===== src/rtl/serial_adder_pkg.sv =====
// serial_adder_pkg: shared types and constants for the bit-serial adder.
//   state_t       - control FSM states (IDLE, RUN, DONE)
//   DEFAULT_WIDTH - default operand/result width in bits
package serial_adder_pkg;

  localparam int unsigned DEFAULT_WIDTH = 8;

  typedef enum logic [1:0] {
    IDLE = 2'd0,
    RUN  = 2'd1,
    DONE = 2'd2
  } state_t;

endpackage


===== src/rtl/serial_adder_fa_cell.sv =====
// fa_cell: single-bit full adder, purely combinational.
//   a, b, cin : input bits
//   s         : sum bit        (a ^ b ^ cin)
//   cout      : carry out bit  (majority of a, b, cin)
module fa_cell (
  input  logic a,
  input  logic b,
  input  logic cin,
  output logic s,
  output logic cout
);

  assign s    = a ^ b ^ cin;
  assign cout = (a & b) | (cin & (a ^ b));

endmodule


===== src/rtl/serial_adder.sv =====
// serial_adder: bit-serial adder/subtractor, one bit per clock, LSB first.
//   clk, rst   : clock, synchronous active-high reset
//   start      : request an operation (accepted in IDLE or DONE only)
//   a, b       : operands, sampled on accepted start
//   cin        : carry-in for addition (ignored when sub=1)
//   sub        : 0 = a+b+cin, 1 = a-b
//   busy       : operation in progress
//   done       : one-cycle pulse, result valid
//   sum, cout  : result and carry out of the MSB, held until the next result
//   ovf        : signed overflow, present only with SERIAL_ADDER_OVF_EN defined
module serial_adder
  import serial_adder_pkg::*;
#(
  parameter int unsigned WIDTH = DEFAULT_WIDTH
) (
  input  logic             clk,
  input  logic             rst,
  input  logic             start,
  input  logic [WIDTH-1:0] a,
  input  logic [WIDTH-1:0] b,
  input  logic             cin,
  input  logic             sub,
  output logic             busy,
  output logic             done,
  output logic [WIDTH-1:0] sum,
  output logic             cout
`ifdef SERIAL_ADDER_OVF_EN
  ,
  output logic             ovf
`endif
);

  localparam int unsigned   CW   = $clog2(WIDTH + 1);
  localparam logic [CW-1:0] LAST = CW'(WIDTH - 1);

  state_t           state_q, state_d;
  logic             accept;
  logic             last_bit;

  logic [WIDTH-1:0] a_q;
  logic [WIDTH-1:0] b_q;
  logic             carry_q;
  logic [CW-1:0]    cnt_q;
  // Partial result holds the WIDTH-1 bits produced so far; the final bit
  // completes it directly into sum, so partial values never reach the port.
  logic [WIDTH-2:0] acc_q;
  logic [WIDTH-1:0] acc_shift;

  logic             bit_s;
  logic             bit_c;

  fa_cell u_fa (
    .a    (a_q[0]),
    .b    (b_q[0]),
    .cin  (carry_q),
    .s    (bit_s),
    .cout (bit_c)
  );

  assign acc_shift = {bit_s, acc_q};

  always_ff @(posedge clk) begin
    if (rst) begin
      state_q <= IDLE;
    end else begin
      state_q <= state_d;
    end
  end

  always_comb begin
    state_d  = state_q;
    accept   = 1'b0;
    last_bit = 1'b0;
    busy     = 1'b0;
    done     = 1'b0;
    unique case (state_q)
      IDLE: begin
        if (start) begin
          accept  = 1'b1;
          state_d = RUN;
        end
      end
      RUN: begin
        busy = 1'b1;
        if (cnt_q == LAST) begin
          last_bit = 1'b1;
          state_d  = DONE;
        end
      end
      DONE: begin
        done = 1'b1;
        if (start) begin
          accept  = 1'b1;
          state_d = RUN;
        end else begin
          state_d = IDLE;
        end
      end
      default: state_d = IDLE;
    endcase
  end

  always_ff @(posedge clk) begin
    if (rst) begin
      a_q     <= '0;
      b_q     <= '0;
      carry_q <= 1'b0;
      cnt_q   <= '0;
      acc_q   <= '0;
      sum     <= '0;
      cout    <= 1'b0;
`ifdef SERIAL_ADDER_OVF_EN
      ovf     <= 1'b0;
`endif
    end else if (accept) begin
      a_q     <= a;
      b_q     <= sub ? ~b : b;
      carry_q <= sub ? 1'b1 : cin;
      cnt_q   <= '0;
    end else if (busy) begin
      // Operands shift right so the active bit is always at index 0.
      a_q     <= a_q >> 1;
      b_q     <= b_q >> 1;
      carry_q <= bit_c;
      cnt_q   <= cnt_q + CW'(1);
      acc_q   <= acc_shift[WIDTH-1:1];
      if (last_bit) begin
        sum  <= acc_shift;
        cout <= bit_c;
`ifdef SERIAL_ADDER_OVF_EN
        // carry_q is the carry into the MSB during the last bit.
        ovf  <= carry_q ^ bit_c;
`endif
      end
    end
  end

endmodule


===== config.mk =====
export PLATFORM = ihp-sg13g2
export DESIGN_NAME = serial_adder
export DESIGN_NICKNAME = d
export VERILOG_FILES = /design/src/rtl/serial_adder_pkg.sv /design/src/rtl/serial_adder_fa_cell.sv /design/src/rtl/serial_adder.sv
export SDC_FILE = /design/constraint.sdc
export NUM_CORES = 1
export LEC_CHECK = 0
export ABC_AREA = 1
export BUFFER_PORTS_ARGS = -buffer_cell sg13g2_buf_2
export CAP_MARGIN = 30
export CELL_PAD_IN_SITES_DETAIL_PLACEMENT = 1
export CELL_PAD_IN_SITES_GLOBAL_PLACEMENT = 2
export CORE_ASPECT_RATIO = 1.5
export CORE_MARGIN = 22
export CORE_UTILIZATION = 37
export CTS_CLUSTER_DIAMETER = 120
export DETAILED_ROUTE_END_ITERATION = 12
export PLACE_DENSITY_LB_ADDON = 0.1
export SYNTH_ARGS = -nofsm -noshare
export SYNTH_HDL_FRONTEND = slang
export SYNTH_SLANG_ARGS = --single-unit

===== constraint.sdc =====
create_clock -name clk -period 1.2 [get_ports clk]
set_clock_uncertainty 0.1 [all_clocks]
set_input_delay 0.06 -clock clk [delete_from_list [all_inputs] [get_ports clk]]
set_output_delay 0.06 -clock clk [all_outputs]
set_load 0.005 [all_outputs]

After elaboration in Yosys (flattened, before gate mapping)
Index checks and enable logic that the tools add are counted.
Widths: inputs -> output; s select.
{"block": "word_totals", "ff_bits": 39, "out_inout_bits": 11}
{"block": "classes", "reduce_logical": 7, "n_bitwise": 7, "n_eq_ne": 5, "n_mux": 18, "addsub": 1}
{"op": "$mux 8", "n": 5}
{"op": "$mux 1", "n": 10}
{"op": "$not 8->8", "n": 1}
{"op": "$pmux 2 s3", "n": 1}
{"op": "$add 4x1->4 const B", "n": 1}
{"op": "$eq 4x3->1 const B", "n": 1}
{"op": "$mux 2", "n": 2}
{"op": "$ne 2x2->1 const B", "n": 2}
{"op": "$reduce_and 2->1", "n": 2}
{"op": "$reduce_or 2->1", "n": 2}
{"op": "$reduce_and 3->1", "n": 1}
{"op": "$and 1x1->1", "n": 2}
{"op": "$eq 2x1->1 const B", "n": 1}
{"op": "$eq 2x2->1 const B", "n": 1}
{"op": "$logic_not 2->1", "n": 1}
{"op": "$reduce_bool 2->1", "n": 1}
{"op": "$xor 1x1->1", "n": 2}
{"op": "$not 1->1", "n": 1}
{"op": "$or 1x1->1", "n": 1}

Logic depth before layout (Yosys ltp)
Gate-level depths: netlist of run 1.
{"block": "logic_depth", "word_depth": 5, "mapped_depth": 7, "mapped_depth_nobuf": 7}

Cells and area by module
From an unflattened synthesis of run 1, not the netlist that was laid out.
{"block": "unflattened", "hier_cells": 234, "hier_area_um2": 3541.7}
{"mod": "serial_adder", "seq_area_each_um2": 1910.6, "cells_per_inst": 223, "n_inst": 1, "area_each_um2": 3452.8}
{"mod": "fa_cell", "seq_area_each_um2": 0.0, "cells_per_inst": 11, "n_inst": 1, "area_each_um2": 88.9}

Worst setup path after synthesis of run 1
OpenSTA, ideal clock, no wires.
{"block": "synth_path", "path_type": "reg-to-reg", "start": "reg state_q[0]", "end": "reg a_q[0]", "n_path_buf": 1, "synth_period_minus_slack_ns": 0.885, "path_slack_ns": 0.315, "required_time_ns": 0.974, "path_stages_with_launch": 8, "arrival_ns": 0.659, "cell_sequence": "dfrbpq_1 -> inv_4 -> nand2_2 -> nand2_2 -> inv_4 -> buf_8 -> nand2_1 -> a21oi_1"}
{"block": "synth_via", "elab_chain_len": 4}
{"element": "start: declaration", "line_no": "serial_adder.sv:36", "text": "state_t state_q, state_d;"}
{"element": "start signal: assignment", "line_no": "serial_adder.sv:66", "text": "state_q <= state_d;"}
{"element": "$eq 2x2->1 or $logic_not 2->1 (tied branches)", "line_no": "serial_adder.sv:76", "text": "unique case (state_q)"}
{"element": "$reduce_or 2->1 (no line)"}
{"element": "$mux 1"}
{"element": "$mux 8 or $reduce_bool 2->1 (tied branches)"}
{"element": "end signal: assignment", "line_no": "serial_adder.sv:122", "text": "a_q <= a_q >> 1;"}
{"element": "end: declaration", "line_no": "serial_adder.sv:40", "text": "logic [WIDTH-1:0] a_q;"}
Several ways; a longest one is shown, not always the timed one.
A chain may end at the register's enable or synchronous reset.

Final worst setup path of run 1
{"block": "layout_path", "start": "reg state_q[0]", "end": "reg b_q[0]"}
{"block": "layout_via", "elab_chain_len": 4}
{"element": "$eq 2x2->1 or $logic_not 2->1 (tied branches)", "line_no": "serial_adder.sv:76"}
{"element": "$reduce_or 2->1 (no line)"}
{"element": "$mux 1"}
{"element": "$mux 8 or $reduce_bool 2->1 (tied branches)"}
{"element": "end signal: assignment", "line_no": "serial_adder.sv:117", "text": "b_q <= sub ? ~b : b;"}
{"element": "end signal: assignment", "line_no": "serial_adder.sv:123", "text": "b_q <= b_q >> 1;"}
{"element": "end: declaration", "line_no": "serial_adder.sv:41", "text": "logic [WIDTH-1:0] b_q;"}
Several ways; a longest one is shown, not always the timed one.

==> results of run 1 <==
==> registers in the layout (all words and copies together) (netlist names) <==
| name | cells |
|---|---|
| a_q | 8 |
| carry_q | 1 |
| state_q | 2 |
| cout | 1 |
| cnt_q | 4 |
| acc_q | 7 |
| b_q | 8 |
| sum | 8 |
==> worst min-delay path by stage <==
stage / start / to / slack [ns] / cells after the start
after detailed placement: rst / sum[5] / 0.16 / 2
after global placement: rst / sum[5] / 0.16 / 2
after global routing: b[6] / b_q[6] / 0.02 / 4
after CTS: b[3] / b_q[3] / 0.01 / 5
after floorplan: a[7] / a_q[7] / 0.09 / 2
final: b[6] / b_q[6] / 0.02 / 4
==> cell families after synthesis <==
family,after synthesis
buf+inv,22
simple gates,103
flops,39
compound gates,46
xor+xnor,10
other cells,1
==> power groups by stage <==
| stage | combinational, W | clock, W | sequential (W) |
|---|---|---|---|
| floorplan | 0.000163 | 0 | 0.00187 |
| global placement | 0.000220 | 0 | 0.00188 |
| detailed placement | 0.000222 | 0 | 0.00188 |
| CTS | 0.000242 | 0.000599 | 0.00186 |
| global route | 0.000275 | 0.000654 | 0.00186 |
| finish | 0.000241 | 0.000574 | 0.00186 |
==> cells in the final DEF, fill, tap and decap left out <==
cell / netlist / layout
nand2_1: 69 / 69
dfrbpq_1: 39 / 39
tiehi: 1 / 39
buf_2: 2 / 33
a21oi_1: 32 / 32
nor2_1: 14 / 14
buf_1: 3 / 12
inv_1: 9 / 10
buf_4: 2 / 10
dlygate4sd3_1: 0 / 10
xnor2_1: 8 / 8
a22oi_1: 8 / 8
o21ai_1: 6 / 6
nand2b_1: 5 / 5
nor2b_1: 5 / 5
nand2_2: 4 / 4
inv_4: 3 / 3
nor2_2: 2 / 2
xor2_1: 2 / 2
nor3_1: 2 / 2
nand3_1: 1 / 1
nor3_2: 1 / 1
buf_8: 3 / 1
==> layer usage <==
metal	vias up	global-route usage	share of wire
Metal2	646	0.1384	0.61
Metal4	0	0	0.0021
Metal3	6	0.07103	0.39
Metal1	893	-	-
Metal5	-	0	0
==> through the flow <==
stage / area, um2 / power [W]
4_1_cts: 4376 / 0.002696
3_3_place_gp: 4077 / 0.002095
3_5_place_dp: 4077 / 0.002098
2_1_floorplan: 3794 / 0.002033
6_report: 4378 / 0.002670
5_1_grt: 4378 / 0.002786
==> cell type report <==
class | count | area [um2]
Inverter | 12 | 81.65
Clock inverter | 1 | 5.443
Sequential cell | 39 | 1911
Clock buffer | 9 | 130.6
Multi-Input combinational cell | 159 | 1379
Tie cell | 39 | 283.0
Fill cell | 668 | 4903
Timing Repair Buffer | 57 | 587.9
==> timing repair <==
| action | in CTS | in global routing |
|---|---|---|
| endpoints found under the setup margin | 0 | 1 |
| hold endpoints to repair | 11 | 0 |
| hold buffers | 10 | 0 |
| resized for setup | 0 | 1 |
==> worst reg2reg max path, stage delays in order, from the launching register on <==
cell,delay (ns)
dfrbpq_1,0.23
inv_4,0.04
nor2_2,0.12
buf_1,0.18
nand2_1,0.07
nand2_1,0.04
nand2_1,0.09
a21oi_1,0.08
==> key figures, run 1 <==
Route
  – Metal4 WL: between 10 and 15 um
  – Vias per inst: around 5
  – ANT nets after route: 0
  – Drt wl/cell: 21.09 um
  – Iter 0 DRT Violations: 55
  – Initial DRT Pass Iterations: 4
  – WL final: around 6.7 mm
  – Routed vias: ~1.5k
  – Wire length on Metal3: around 2.6 mm
  – WL Metal2: 4.033 mm
  – Remaining routing DRC violations: 0

Synth
  – Most frequent cell after synthesis: nand2_1
  – Synthesized area: between 3000 and 4000 um2
  – Compound-Gate Fraction of Synth Area: 0.1227
  – Simple logic cell fraction of the synthesized area: 0.2280
  – Synth cell types: 22
  – Commonest cells in the netlist: 69 x nand2_1, 39 x dfrbpq_1, 32 x a21oi_1
  – Mean Syn Cell Area: 15.92 um2
  – Post-synth top area share: 0.5431
  – Sequential-to-total area share from yosys stat: 0.5431
  – Leading post-synthesis cells by cell area: dfrbpq_1 54%, nand2_1 14%, a21oi_1 8.3%
  – Top_reg_cell synth: dfrbpq_1
  – Synth warnings: 1
  – Leading area contributor after synthesis: dfrbpq_1
  – Multiplexer share of the synthesized area: 0
  – Largest family of logic cells by synthesized area: simple AND/OR/NAND/NOR gates
  – Gate Count Post-Synth: between 200 and 250
  – Flops & latches, synth: 39
  – Xor and xnor area share after synthesis: 0.04126

Critical path
  – CP Depth: 7
  – Cell family contributing the most delay on the critical path: simple AND/OR/NAND/NOR gates
  – CP Capture Point: b_q[0]
  – Req. time, crit path: about 1.2 ns
  – Worst-path fanout max: 6
  – Slowest cell on crit path: dfrbpq_1
  – FF-to-FF Start: state_q[0]
  – Reg-to-reg endpoint: b_q[0]
  – Critical path class: reg -> reg
  – Buf/Inv on CP: 2
  – Crit end category: register
  – Critical Path AT: about 1.1 ns
  – Cell mode on critical path: nand2_1
  – FF-to-FF setup slack: ~0.12 ns
  – Crit-path cells: inv_4 > nor2_2 > buf_1 > nand2_1 > nand2_1 > nand2_1 > a21oi_1
  – Worst reg-to-reg path cell count: 7
  – CP startpoint kind: register
  – Crit path from: state_q[0]
  – Crit-path max cell delay: approximately 0.23 ns

STA
  – Slew Viols, Final: 0
  – Hold WS: 0.01635 ns
  – RSZ-0062 raised after global routing: false
  – Worst-margin pin slew: about 0.21 ns
  – Max frequency: 926.7 MHz
  – TNS Setup: 0 ns
  – Setup slack after layout: 0.1209 ns
  – Tcrit/Tclk final: 0.8992
  – Minimum clock period: approximately 1.1 ns
  – Max-fanout violation count: 0
  – Final Hold Fails: 0
  – Final setup vio count: 0
  – Slew margin rel.: 0.9167

Final layout
  – ANT cells: 0
  – Nets: 338
  – Non-filler cells in the finished layout: 316
  – P&R area growth vs syn: 24.45%
  – Final core utilization: 0.4718
  – Layout cell share with drive strength beyond 1: 0.1709

Die
  – Die area: roughly 20,000 um2
  – Die Ht: about 160 um
  – Die width: approximately 120 um
  – Initial Utilization: 0.3791
  – IO Pins: 32
  – # Taps: 0
  – # rows: 31
  – Total core area: approximately 9300 um2

Clocking
  – Sink Count: 39
  – CTS tree: done
  – H-tree level count: 3
  – CTS root buffer: buf_4
  – Clock slew seen by the registers of the worst setup and hold paths: around 0.040 ns
  – Setup repair bufs after CTS: 0
  – Inserted Clock Buffers: 9
  – Clock Tree Buf Depth: 2
  – Worst-Skew Late Latency: approximately 0.23 ns

Global route
  – Pin count of the biggest net entering global routing: 9
  – Number of global-route vias before repair: between 1.5k and 2k
  – Total Routing Usage GR: 0.04997
  – Grt total ovfl: 0
  – First-pass GRT wire length: between 10 and 15 mm
  – Initial antenna violation count: 0

Pwr
  – Clock power share: 0.215
  – Power Density: about 600 nW/um2
  – Comb pwr share: 0.090
  – Peak supply drop: 0.002408 V
  – Int Power: between 0.002 and 0.0025 W
  – Sw power: 0.0004558 W
  – Share of power burned in registers: 0.695
  – Leakage power: 295.5 nW
  – Sw Share: 0.1707

Place
  – Pre-CTS setup slack: between 0.1 and 0.15 ns
  – Post-DP HPWL: ~5 mm
  – PortBufs: 31
  – Final Wtd Congestion: 0.4973
  – Placed cell count: around 300

Outcome
  – Status: complete, no violations

Hold path
  – Worst hold path class: in -> reg

Flow run
  – Max Cap Violations: 0
Note: power is estimated with default switching activity, not from simulation.
==> inputs of run 2 (changes only) <==
CAP_MARGIN = default   (was 30)
CORE_UTILIZATION = 36   (was 37)
SYNTH_HIERARCHICAL = 1   (was default)
==> run 2 against run 1 <==
Effect of this change: count of clock-buffer cells in the layout unchanged; core utilization increased by 0.35 points; register-to-register slack is essentially flat; combinational power up 9.5%; critical path type unchanged.
==> key figures, run 2 <==
Die
  – Die area: ~21,000 um2
  – IO Pins: 32
  – Total core area: 9449 um2
  – Die Ht: roughly 170 um
  – Initial Utilization: 0.3748
  – # Taps: 0
  – # rows: 31
  – Die width: 125.0 um

Route
  – Vias per inst: 5.075
  – Iter 0 DRT Violations: 75
  – Metal4 WL: around 10 um
  – WL Metal2: around 4.5 mm
  – ANT nets after route: 0
  – Remaining routing DRC violations: 0
  – Initial DRT Pass Iterations: 4
  – Wire length on Metal3: about 2.9 mm
  – Routed vias: 1,695
  – Drt wl/cell: around 22 um
  – WL final: 7.370 mm

Pwr
  – Leakage power: 297.9 nW
  – Peak supply drop: between 0.005 and 0.006 V
  – Power Density: around 610 nW/um2

Clocking
  – Clock slew seen by the registers of the worst setup and hold paths: 0.05 ns
  – H-tree level count: 3
  – CTS tree: done
  – Clock Tree Buf Depth: 2
  – Worst-Skew Late Latency: roughly 0.23 ns
  – Sink Count: 39
  – Inserted Clock Buffers: 9
  – CTS root buffer: buf_4

Synth
  – Post-synth top area share: 0.5395
  – Largest family of logic cells by synthesized area: simple AND/OR/NAND/NOR gates
  – Multiplexer share of the synthesized area: 0
  – Simple logic cell fraction of the synthesized area: 0.2633
  – Commonest cells in the netlist: 58 x nand2_1, 39 x dfrbpq_1, 21 x a21oi_1
  – Sequential-to-total area share from yosys stat: 0.5395
  – Flops & latches, synth: 39
  – Synth cell types: 22
  – Synth warnings: 4
  – Compound-Gate Fraction of Synth Area: 0.09784
  – Mean Syn Cell Area: about 15 um2
  – Gate Count Post-Synth: 234
  – Synthesized area: ~3500 um2
  – Xor and xnor area share after synthesis: 0.03689
  – Most frequent cell after synthesis: nand2_1
  – Leading post-synthesis cells by cell area: dfrbpq_1 54%, nand2_1 12%, a21oi_1 5.4%
  – Leading area contributor after synthesis: dfrbpq_1
  – Top_reg_cell synth: dfrbpq_1

Critical path
  – Critical path class: reg -> reg
  – FF-to-FF setup slack: about 0.11 ns
  – Cell family contributing the most delay on the critical path: simple AND/OR/NAND/NOR gates
  – Crit-path max cell delay: 0.21 ns
  – Slowest cell on crit path: dfrbpq_2
  – Worst reg-to-reg path cell count: 7
  – Buf/Inv on CP: 2
  – CP Depth: 7
  – Critical Path AT: between 1 and 1.5 ns
  – Crit end category: register
  – Worst-path fanout max: 8
  – CP startpoint kind: register
  – Req. time, crit path: approximately 1.2 ns
  – Crit-path cells: buf_1 > nor2_2 > buf_1 > nand2_1 > o21ai_1 > nor2_1 > nor2_1

Flow run
  – Max Cap Violations: 0

STA
  – Max-fanout violation count: 0
  – Slew margin rel.: 0.9067
  – Hold WS: between 0.01 and 0.015 ns
  – RSZ-0062 raised after global routing: false
  – Slew Viols, Final: 0
  – Worst-margin pin slew: 0.2340 ns
  – Final Hold Fails: 0
  – TNS Setup: 0 ns
  – Tcrit/Tclk final: 0.9063
  – Minimum clock period: 1.088 ns
  – Max frequency: between 900 and 1000 MHz
  – Setup slack after layout: between 0.1 and 0.15 ns
  – Final setup vio count: 0

Final layout
  – ANT cells: 0
  – P&R area growth vs syn: 26.79%
  – Post-route cell area: roughly 4500 um2
  – Commonest non-fill, non-tap cell in the layout: nand2_1
  – Most frequent cells in the layout: 58 x nand2_1, 39 x tiehi, 38 x dfrbpq_1, 33 x buf_2, 21 x a21oi_1
  – Biggest regs: a_q x8, b_q x8, sum x8
  – Nets: approximately 360
  – Layout cell share with drive strength beyond 1: 0.1677

Global route
  – First-pass GRT wire length: ~12 mm
  – Number of global-route vias before repair: 1,846
  – Initial antenna violation count: 0
  – Grt total ovfl: 0
  – Pin count of the biggest net entering global routing: 9
  – Total Routing Usage GR: 0.05357

Place
  – Placed cell area: about 4200 um2
  – PortBufs: 31
  – Pre-CTS setup slack: 0.07382 ns
  – Final Wtd Congestion: between 0.4 and 0.5
  – Post-DP HPWL: ~5.7 mm

Hold path
  – Worst hold path class: in -> reg
  – Hold depth: 5

Outcome
  – Status: complete, no violations
[run 2: changes by cell type after synthesis, sizes merged]
cell,before,now
nor3,3,7
nor2b,5,6
nand2,73,61
a21oi,32,21
or2,0,1
nor2,16,24
xnor2,8,7
o21ai,6,16
a22oi,8,1
inv,12,20
nand2b,5,1
nand3,1,17
[run 2: final cells by class]
type | count | area [um2]
Clock buffer | 9 | 130.6
Fill cell | 693 | 4959
Clock inverter | 1 | 5.443
Timing Repair Buffer | 62 | 631.4
Inverter | 20 | 117.9
Sequential cell | 39 | 1912
Tie cell | 39 | 283.0
Multi-Input combinational cell | 164 | 1410
[run 2: power breakdown]
group          internal, W  total, W  switching (W)
Clock             0.000277  0.000587       0.000309
Combinational     0.000114  0.000264       0.000149
Sequential         0.00185   0.00188      0.0000330
[run 2: path summary, 6_finish.rpt]
path | start | end
max reg2reg | state_q[0] | a_q[0]
min | b[3] | b_q[3]
max | state_q[0] | a_q[0]
min reg2reg | acc_q[0] | acc_q[0]
[run 2: logic make-up after synthesis]
family | after synthesis
other | 1
DFF | 39
and+or+nand+nor | 117
xor gates and xnor gates | 9
AOI/OAI and AO/OA | 38
buffers and inverters | 30
[run 2: tightest hold or removal path, cell delays in order]
cell,delay (ns)
buf_2,0.06
xnor2_1,0.07
nand2_1,0.05
nand2_1,0.04
a21oi_1,0.05
[run 2: routing by layer]
layer / part of all wire / global-route usage / vias up
Metal1: - / - / 938
Metal5: 0 / 0 / -
Metal2: 0.61 / 0.1553 / 753
Metal3: 0.39 / 0.07109 / 4
Metal4: 0.0014 / 0 / 0
[run 2: stage by stage]
stage,power (W),cells,utilization
3_5_place_dp,0.002139,311,0.4393
5_1_grt,0.002849,334,0.4752
3_3_place_gp,0.002135,311,0.4393
2_1_floorplan,0.002053,272,-
4_1_cts,0.002752,331,0.4714
6_report,0.002729,334,0.4752
[run 2: timing repair]
action,4_1_cts,5_1_grt
endpoints found under the setup margin,1,1
gates cloned,0,0
resized for setup,2,1
setup buffers,0,2
hold buffers,10,1
hold endpoints to repair,10,1
==> inputs of run 3 (changes only) <==
MAX_ROUTING_LAYER = Metal4   (was default)
==> run 3 against run 2 <==
Effect of this change: count of clock-buffer cells in the layout did not move; global-route usage rose by 2.1 points; clock power hardly changed; sequential share of layout area is the same.
==> key figures, run 3 (synthesis gave the netlist of run 2 again) <==
Route
  – Remaining routing DRC violations: 0
  – Initial DRT Pass Iterations: 4
  – ANT nets after route: 0
  – Wire length on Metal3: about 2.8 mm
  – Iter 0 DRT Violations: between 60 and 70
  – Routed vias: 1,693
  – WL final: about 7.4 mm
  – Top routing layer in use: Metal4
  – Drt wl/cell: about 22 um
  – Vias per inst: around 5.1
  – Metal4 WL: around 25 um
  – WL Metal2: 4.527 mm

Clocking
  – CTS tree: done
  – Clock slew seen by the registers of the worst setup and hold paths: 0.05 ns
  – H-tree level count: 3
  – Worst-Skew Late Latency: around 0.23 ns
  – Sink Count: 39
  – CTS root buffer: buf_4
  – Inserted Clock Buffers: 9
  – Clock Tree Buf Depth: 2

Pwr
  – Leakage power: approximately 300 nW
  – Final Total Pwr: around 0.0027 W
  – Peak supply drop: ~0.0057 V
  – Power Density: around 610 nW/um2

Global route
  – Number of global-route vias before repair: 1,865
  – Initial antenna violation count: 0
  – Pin count of the biggest net entering global routing: 9
  – Grt total ovfl: 0
  – Total Routing Usage GR: 0.07484
  – First-pass GRT wire length: 11.82 mm

Die
  – Initial Utilization: 0.3748
  – Die width: about 120 um
  – # Taps: 0
  – # rows: 31
  – Die Ht: around 170 um
  – IO Pins: 32
  – Total core area: around 9400 um2
  – Die area: a little over 20,000 um2

STA
  – Tcrit/Tclk final: 0.9065
  – RSZ-0062 raised after global routing: false
  – Slew Viols, Final: 0
  – Final setup vio count: 0
  – Max frequency: 919.3 MHz
  – TNS Setup: 0 ns
  – Minimum clock period: about 1.1 ns
  – Max-fanout violation count: 0
  – Final Hold Fails: 0
  – Slew margin rel.: 0.9076
  – Worst-margin pin slew: about 0.23 ns

Final layout
  – Most frequent cells in the layout: 58 x nand2_1, 39 x tiehi, 38 x dfrbpq_1, 33 x buf_2, 21 x a21oi_1
  – Biggest regs: a_q x8, b_q x8, sum x8
  – P&R area growth vs syn: 26.79%
  – ANT cells: 0
  – Layout cell share with drive strength beyond 1: 0.1677
  – Commonest non-fill, non-tap cell in the layout: nand2_1
  – Nets: 356

Hold path
  – Hold Path End: b_q[3]
  – Hold path startpoint: b[3]
  – Worst hold path class: in -> reg
  – Hold depth: 5

Critical path
  – Slowest cell on crit path: dfrbpq_2
  – Worst-path fanout max: 8
  – Req. time, crit path: between 1 and 1.5 ns
  – Critical Path AT: roughly 0.93 ns
  – FF-to-FF Start: state_q[0]
  – Crit-path max cell delay: approximately 0.22 ns
  – Crit end category: output port
  – Critical path class: reg -> out
  – Crit-path cells: inv_4 > nor2_2 > buf_4 > buf_2 > buf_2
  – Cell mode on critical path: buf_2
  – Worst reg-to-reg path cell count: 7
  – Buf/Inv on CP: 4
  – FF-to-FF setup slack: 0.11 ns
  – Reg-to-reg endpoint: a_q[0]
  – CP startpoint kind: register
  – Cell family contributing the most delay on the critical path: buffers and inverters

Outcome
  – Status: complete, no violations

Place
  – Final Wtd Congestion: 0.6164
  – PortBufs: 31
  – Post-DP HPWL: around 5.7 mm

Flow run
  – Max Cap Violations: 0
-- run 3: final cells by class --
| cell class | instances | area [um2] |
|---|---|---|
| clock buffers | 9 | 130.6 |
| clock inverters | 1 | 5.443 |
| fillers | 693 | 4959 |
| inverters | 20 | 117.9 |
| multi-input cells | 164 | 1410 |
| flip-flops and latches | 39 | 1912 |
| tie cells | 39 | 283.0 |
| repair buffers | 62 | 631.4 |
-- run 3: where the power goes --
| group | internal (W) | switching (W) |
|---|---|---|
| Sequential | 0.00185 | 0.0000325 |
| Combinational | 0.000114 | 0.000150 |
| Clock | 0.000277 | 0.000308 |
-- run 3: repair_timing --
item / CTS / global route
endpoints found under the hold margin: 10 / 1
setup buffers: 0 / 2
endpoints found under the setup margin: 1 / 1
hold buffers: 10 / 1
resized for setup: 2 / 1
-- run 3: worst max-delay path by stage --
| stage | to | slack, ns | cells past startpoint | from |
|---|---|---|---|---|
| 5_1_grt | a_q[0] | 0.006 | 6 | state_q[1] |
| 3_5_place_dp | acc_q[4] | 0.07 | 6 | state_q[0] |
| 6_report | busy | 0.11 | 5 | state_q[0] |
| 4_1_cts | busy | 0.03 | 5 | state_q[0] |
| 2_1_floorplan | sum[0] | 0.28 | 8 | state_q[0] |
| 3_3_place_gp | b_q[6] | 0.13 | 5 | state_q[0] |
-- run 3: worst reg2reg max path: cells and delay by family (launching register included) --
kind                   cells  stage delay (ns)
buffers and inverters      2             0.26
DFF                        1             0.21
and+or+nand+nor            4             0.35
AOI/OAI and AO/OA          1             0.05
-- run 3: routing by layer --
metal,track usage,vias up
Metal1,-,938
Metal2,0.1560,751
Metal3,0.07023,4
Metal4,0,0
Metal5,-,-
-- run 3: per-stage QoR --
| stage | util | hold slack (ns) | setup slack (ns) | instance area [um2] | std cells |
|---|---|---|---|---|---|
| after floorplan | - | 0.05107 | 0.2810 | 3818 | 272 |
| after global placement | 0.4393 | 0.1560 | 0.1276 | 4151 | 311 |
| after detailed placement | 0.4393 | 0.1598 | 0.07382 | 4151 | 311 |
| after CTS | 0.4714 | 0.003105 | 0.03090 | 4454 | 331 |
| after global routing | 0.4752 | 0.02626 | 0.006155 | 4491 | 334 |
| final | 0.4752 | 0.01351 | 0.1123 | 4491 | 334 |
